[src/rtl/dma_pkg.sv]
// Constants and state type shared by the external device buffer and the DMA engine.
package dma_pkg;

  localparam int WORD_SIZE   = 16;
  localparam int CHUNK_WORDS = 4;
  localparam int NUM_CHUNKS  = 3;
  localparam int NUM_WORDS   = CHUNK_WORDS * NUM_CHUNKS;
  localparam int CHUNK_BITS  = CHUNK_WORDS * WORD_SIZE;
  localparam int OFFSET_W    = 2;
  localparam int WPTR_W      = $clog2(NUM_WORDS);

  typedef enum logic [1:0] {
    FILL = 2'd0,
    WAIT = 2'd1,
    REQ  = 2'd2,
    XFER = 2'd3
  } dev_state_t;

  // A zero trigger delay still needs a one-bit timer.
  function automatic int timer_width(input int delay);
    return (delay > 0) ? $clog2(delay + 1) : 1;
  endfunction

endpackage

[src/rtl/dev_chunk_buf.sv]
// Word-wide write, chunk-wide read register file; chunk indices past the end read as zero.
module dev_chunk_buf
  import dma_pkg::*;
(
  input  logic                  clk,
  input  logic                  rst_n,
  input  logic                  wr_en,
  input  logic [WPTR_W-1:0]     wr_addr,
  input  logic [WORD_SIZE-1:0]  wr_data,
  input  logic [OFFSET_W-1:0]   rd_chunk,
  output logic [CHUNK_BITS-1:0] rd_data
);

  logic [WORD_SIZE-1:0] mem_q [NUM_WORDS];

  always_ff @(posedge clk or negedge rst_n) begin
    if (!rst_n) begin
      for (int i = 0; i < NUM_WORDS; i++) mem_q[i] <= '0;
    end else if (wr_en && (int'(wr_addr) < NUM_WORDS)) begin
      mem_q[wr_addr] <= wr_data;
    end
  end

  always_comb begin
    rd_data = '0;
    for (int c = 0; c < NUM_CHUNKS; c++) begin
      if (int'(rd_chunk) == c) begin
        for (int w = 0; w < CHUNK_WORDS; w++) begin
          rd_data[w*WORD_SIZE +: WORD_SIZE] = mem_q[c*CHUNK_WORDS + w];
        end
      end
    end
  end

endmodule

[src/rtl/ext_device_buffer.sv]
// External device buffer: collects a block of words, interrupts the CPU after a delay,
// then serves the block to the DMA engine chunk by chunk until the DMA signals done.
//
//   state | meaning
//   FILL  | accepting producer words into the buffer
//   WAIT  | buffer full, trigger-delay timer counting down
//   REQ   | irq raised, waiting for the CPU acknowledge
//   XFER  | DMA reading chunks on edata, waiting for dma_done
module ext_device_buffer
  import dma_pkg::*;
#(
  parameter int TRIGGER_DELAY = 8
) (
  input  logic                  CLK,
  input  logic                  reset_n,
  input  logic                  load_valid,
  input  logic [WORD_SIZE-1:0]  load_data,
  output logic                  load_ready,
  output logic                  irq,
  input  logic                  irq_ack,
  input  logic [OFFSET_W-1:0]   offset,
  input  logic                  rd_en,
  output logic [CHUNK_BITS-1:0] edata,
  input  logic                  dma_done,
  output logic                  busy,
  output logic                  error
);

  localparam int                    TIMER_W    = timer_width(TRIGGER_DELAY);
  localparam logic [TIMER_W-1:0]    TIMER_INIT = TIMER_W'(TRIGGER_DELAY);
  localparam logic [WPTR_W-1:0]     WPTR_LAST  = WPTR_W'(NUM_WORDS - 1);
  localparam logic [NUM_CHUNKS-1:0] MASK_FULL  = '1;

  dev_state_t            state_q;
  logic [WPTR_W-1:0]     wptr_q;
  logic [TIMER_W-1:0]    timer_q;
  logic [NUM_CHUNKS-1:0] mask_q;
  logic [NUM_CHUNKS-1:0] mask_d;
  logic                  irq_q;
  logic                  load_ready_q;
  logic                  busy_q;
  logic                  error_q;
  logic                  ofs_ok;
  logic                  wr_en;
  logic [CHUNK_BITS-1:0] chunk_data;

  assign ofs_ok = int'(offset) < NUM_CHUNKS;
  assign wr_en  = (state_q == FILL) && load_valid;

  always_comb begin
    mask_d = mask_q;
    if (rd_en && ofs_ok) mask_d[offset] = 1'b1;
  end

  dev_chunk_buf u_buf (
    .clk      (CLK),
    .rst_n    (reset_n),
    .wr_en    (wr_en),
    .wr_addr  (wptr_q),
    .wr_data  (load_data),
    .rd_chunk (offset),
    .rd_data  (chunk_data)
  );

  always_ff @(posedge CLK or negedge reset_n) begin
    if (!reset_n) begin
      state_q      <= FILL;
      wptr_q       <= '0;
      timer_q      <= '0;
      mask_q       <= '0;
      irq_q        <= 1'b0;
      load_ready_q <= 1'b1;
      busy_q       <= 1'b0;
      error_q      <= 1'b0;
    end else begin
      case (state_q)
        FILL: begin
          if (dma_done) error_q <= 1'b1;
          if (load_valid) begin
            wptr_q <= wptr_q + WPTR_W'(1);
            if (wptr_q == WPTR_LAST) begin
              state_q      <= WAIT;
              timer_q      <= TIMER_INIT;
              load_ready_q <= 1'b0;
              busy_q       <= 1'b1;
            end
          end
        end
        WAIT: begin
          if (dma_done) error_q <= 1'b1;
          if (timer_q == '0) state_q <= REQ;
          else               timer_q <= timer_q - TIMER_W'(1);
        end
        REQ: begin
          if (dma_done) error_q <= 1'b1;
          // The acknowledge is only honoured once irq has been visible for a cycle.
          if (!irq_q) begin
            irq_q <= 1'b1;
          end else if (irq_ack) begin
            irq_q   <= 1'b0;
            state_q <= XFER;
          end
        end
        XFER: begin
          mask_q <= mask_d;
          if (rd_en && !ofs_ok) error_q <= 1'b1;
          if (dma_done) begin
            if (mask_d != MASK_FULL) error_q <= 1'b1;
            state_q      <= FILL;
            wptr_q       <= '0;
            mask_q       <= '0;
            load_ready_q <= 1'b1;
            busy_q       <= 1'b0;
          end
        end
        default: state_q <= FILL;
      endcase
    end
  end

  assign edata      = (state_q == XFER) ? chunk_data : '0;
  assign irq        = irq_q;
  assign load_ready = load_ready_q;
  assign busy       = busy_q;
  assign error      = error_q;

endmodule
[config.mk]
export PLATFORM = ihp-sg13g2
export DESIGN_NAME = ext_device_buffer
export DESIGN_NICKNAME = d
export VERILOG_FILES = /design/src/rtl/dma_pkg.sv /design/src/rtl/dev_chunk_buf.sv /design/src/rtl/ext_device_buffer.sv
export SDC_FILE = /design/constraint.sdc
export NUM_CORES = 1
export LEC_CHECK = 0
export BUFFER_PORTS_ARGS = -buffer_cell sg13g2_buf_4
export CELL_PAD_IN_SITES_DETAIL_PLACEMENT = 0
export CELL_PAD_IN_SITES_GLOBAL_PLACEMENT = 2
export CORE_ASPECT_RATIO = 0.5
export CORE_MARGIN = 25
export CORE_UTILIZATION = 39
export CTS_BUF_LIST = sg13g2_buf_16
export DETAILED_ROUTE_END_ITERATION = 6
export HOLD_SLACK_MARGIN = 0.02
export PLACE_DENSITY_LB_ADDON = 0.1
export RECOVER_POWER = 50
export SETUP_SLACK_MARGIN = 0.5
export SYNTH_ARGS = -nofsm -noshare
export SYNTH_HDL_FRONTEND = slang
export SYNTH_HIERARCHICAL = 1
export SYNTH_SLANG_ARGS = --single-unit
[constraint.sdc]
create_clock -name CLK -period 1.5 [get_ports CLK]
set_clock_uncertainty 0.2 [all_clocks]
set_input_delay 0.375 -clock CLK [delete_from_list [all_inputs] [get_ports CLK]]
set_output_delay 0.375 -clock CLK [all_outputs]
set_load 0.02 [all_outputs]
==> results_dict.tcl <==
set metrics [dict create \
    reg2reg_slack_ns -0.06 \
    crit_fanout 8 \
    violations "negative setup slack" \
    grt_setup_unrepaired "yes" \
    final_area_um2 26000 \
    grt_pass1_wl_um 59160 \
    end_kind "primary output" \
    root_buffer "buf_16" \
    synthCells 905 \
    critical_path_class "input pin to primary output" \
    crit_arrival_ns 1.15 \
    start_util_pct 40.13 \
    ys_top_cells_by_count "dfrbpq_1, mux2_1, a21oi_1" \
    yosysTopAreaCell "dfrbpq_1" \
    synth-seq-cells 209 \
    cp.required_ns 0.92 \
    fin_crit_ns 1.723 \
    r2r-end "u_buf/mem_q[70]" \
    synth.area.top_cells "dfrbpq_1, mux2_1, a21oi_1, o21ai_1, nor2b_1" \
    pre_cts_slack_ns -0.2900 \
    cts_tree "built" \
    rows 40 \
    setup_viol 137 \
    syn_area_um2 18780 \
    core_area_um2 46810 \
    port_buffers 91 \
    cts_buffers 32 \
    io_pins 92 \
    slew_headroom_pct 89.66 \
    synth-warning-count 4 \
    areaGrowthSynthToFinish_pct 38.41 \
    dr.pass1.iters 4 \
    num_antenna_cells 0 \
    ff2ff_path_depth 11 \
    min_to "u_buf/mem_q[180]" \
    overflow 0 \
    cts_num_sinks 209 \
    ys.flop_type "dfrbpq_1" \
    die_w_um 360.4 \
    finalWeightedCongestion 0.4723 \
    drv_fanout 0 \
    worst_path_max_delay_cell "and2_2" \
    max-cap-violations 0 \
    hpwlAfterDp_um 28670 \
    min-delay-start "u_buf/mem_q[180]" \
    drive_above_1_share_pct 38.99 \
    vias 7203 \
    critPathBufInv 5 \
    synth.net_count 929 \
    r2r-start "state_q[0]" \
    die_y_um 205.2 \
    dieArea_um2 73940 \
    avgSynthCellArea_um2 20.76 \
    synth_seq_area_share_pct 54.51 \
    whs_path_depth 1 \
    p_leak_uw 1.586 \
    startpoint "offset[0]" \
    hold_viol 0 \
    worstMarginPinSlew_ns 0.2592 \
    totalWireLength_um 38660 \
    slowest_delay_ns 0.14 \
    yosysUniqueCellTypes 28 \
    worstHoldPathType "flop to flop" \
    viasPerCell 5.988 \
    nets 1226 \
    fmax_mhz 580.3 \
    drtIter0Drc 236 \
    drc 0 \
    startpoint_type "input pin" \
    crit_path_frequent_cell "buf_16" \
    grt_usage_pct 6.707 \
    antenna_found_initial 0 \
    path_cells "buf_16, nor2b_2, buf_8, buf_16, buf_16, nand2_2, o21ai_1, and2_2, buf_8" \
    cts_buffer_depth 3 \
    finalCritPeriodShare_pct 114.9 \
    power_density_nw_per_um2 813.7 \
    placed_cell_area_um2 22080 \
    finalSetupTns_ns -13.32 \
    ant_nets 0 \
    clk_pin_slew_ns 0.02 \
    tapCellCount 0 \
    htree_levels 2 \
    critPathTopFamily "buffers and inverters" \
    fin_ws_ns -0.2232 \
    grt_max_degree 9 \
    yosysMostFrequentCell "dfrbpq_1" \
    drv_slew 0 \
    status "finished, violations left" \
    netlist.area_leader.share_pct 54.51 \
    routed_wire_length_per_instance_um 32.13 \
    grt_pass1_vias 8197 \
    clk_latency_ns 0.25 \
    ir_drop_mv 13.64 \
]
per-layer routing:
| metal | GRT usage, % | vias to the layer above | wire, um |
|---|---|---|---|
| Metal5 | 0 | - | 0 |
| Metal4 | 0.02301 | 0 | 119 |
| Metal3 | 11.94 | 25 | 18510 |
| Metal2 | 15.18 | 3323 | 20030 |
| Metal1 | - | 3855 | - |
worst reg2reg max path, stage delays in order, from the launching register on:
cell and delay [ns]:
dfrbpq_2 0.18, buf_2 0.08, buf_8 0.07, nor2_2 0.08
nand2_2 0.09, inv_4 0.04, nand3_1 0.10, buf_2 0.12
nor2_2 0.11, buf_8 0.13, buf_16 0.09, mux2_1 0.16
through the flow:
| stage | util (%) | hold WS [ns] | cells | total power [uW] |
|---|---|---|---|---|
| final | 55.54 | 0.1110 | 1203 | 21160 |
| after global routing | 55.54 | 0.09323 | 1203 | 21980 |
| after CTS | 53.98 | 0.07947 | 1172 | 20900 |
| after detailed placement | 47.16 | 0.09782 | 1112 | 15510 |
| after global placement | 47.16 | 0.08844 | 1112 | 15420 |
| after floorplan | - | 0.07365 | 905 | 14300 |
flip-flops by register name (all words and copies together), names as in the netlist:
| register | count |
|---|---|
| state_q | 2 |
| u_buf/mem_q | 192 |
| mask_q | 3 |
| wptr_q | 4 |
| error | 1 |
| timer_q | 4 |
| busy | 1 |
| load_ready | 1 |
| irq | 1 |
cell families (layout without fill, tap and decap cells):
| group | count (synthesis) | in the layout | synth area share, % |
|---|---|---|---|
| xor gates and xnor gates | 2 | 2 | 0.1545 |
| AOI/OAI and AO/OA | 150 | 150 | 7.282 |
| muxes | 193 | 193 | 18.76 |
| DFF | 209 | 209 | 54.51 |
| buffers and inverters | 91 | 389 | 6.916 |
| and+or+nand+nor | 260 | 260 | 12.38 |
timing repair:
item | CTS | global route
hold buffers | 0 | 0
pin swaps | 72 | 88
setup endpoints to repair | 277 | 285
gates resized for setup | 172 | 92
setup buffers | 25 | 31
layout by cell type, fill, tap and decap left out, drive strengths merged:
cell type and instances:
buf 376, dfrbpq 209, mux2 193, a21oi 74, o21ai 72, nand2 72
nor2b 70, and2 68, inv 13, nor2 12, nand4 8, nor3 8
nand2b 7, nand3 6, nor4 5, a22oi 4, xnor2 2, nand3b 2
and3 1, or2 1
worst max path at each step:
stage               slack [ns]         to  cells past startpoint
floorplan                 0.02  edata[17]                      7
global placement         -0.31  edata[40]                      9
detailed placement       -0.29  edata[23]                      8
CTS                      -0.25  edata[40]                      9
global route             -0.30  edata[34]                      9
finish                   -0.22  edata[34]                      9
cell type report:
type / count / area, um2
fillers: 2396 / 20810
flip-flops and latches: 209 / 10250
multi-input cells: 605 / 7737
repair buffers: 342 / 6383
clock buffers: 34 / 1542
inverters: 12 / 83.46
clock inverters: 1 / 5.443
where the power goes:
part           switching [uW]  internal [uW]
combinational            1610           3020
clock                    1690           3300
sequential                854          10700
total                    4160          17000
No activity file was read; power rests on OpenSTA's default activity.
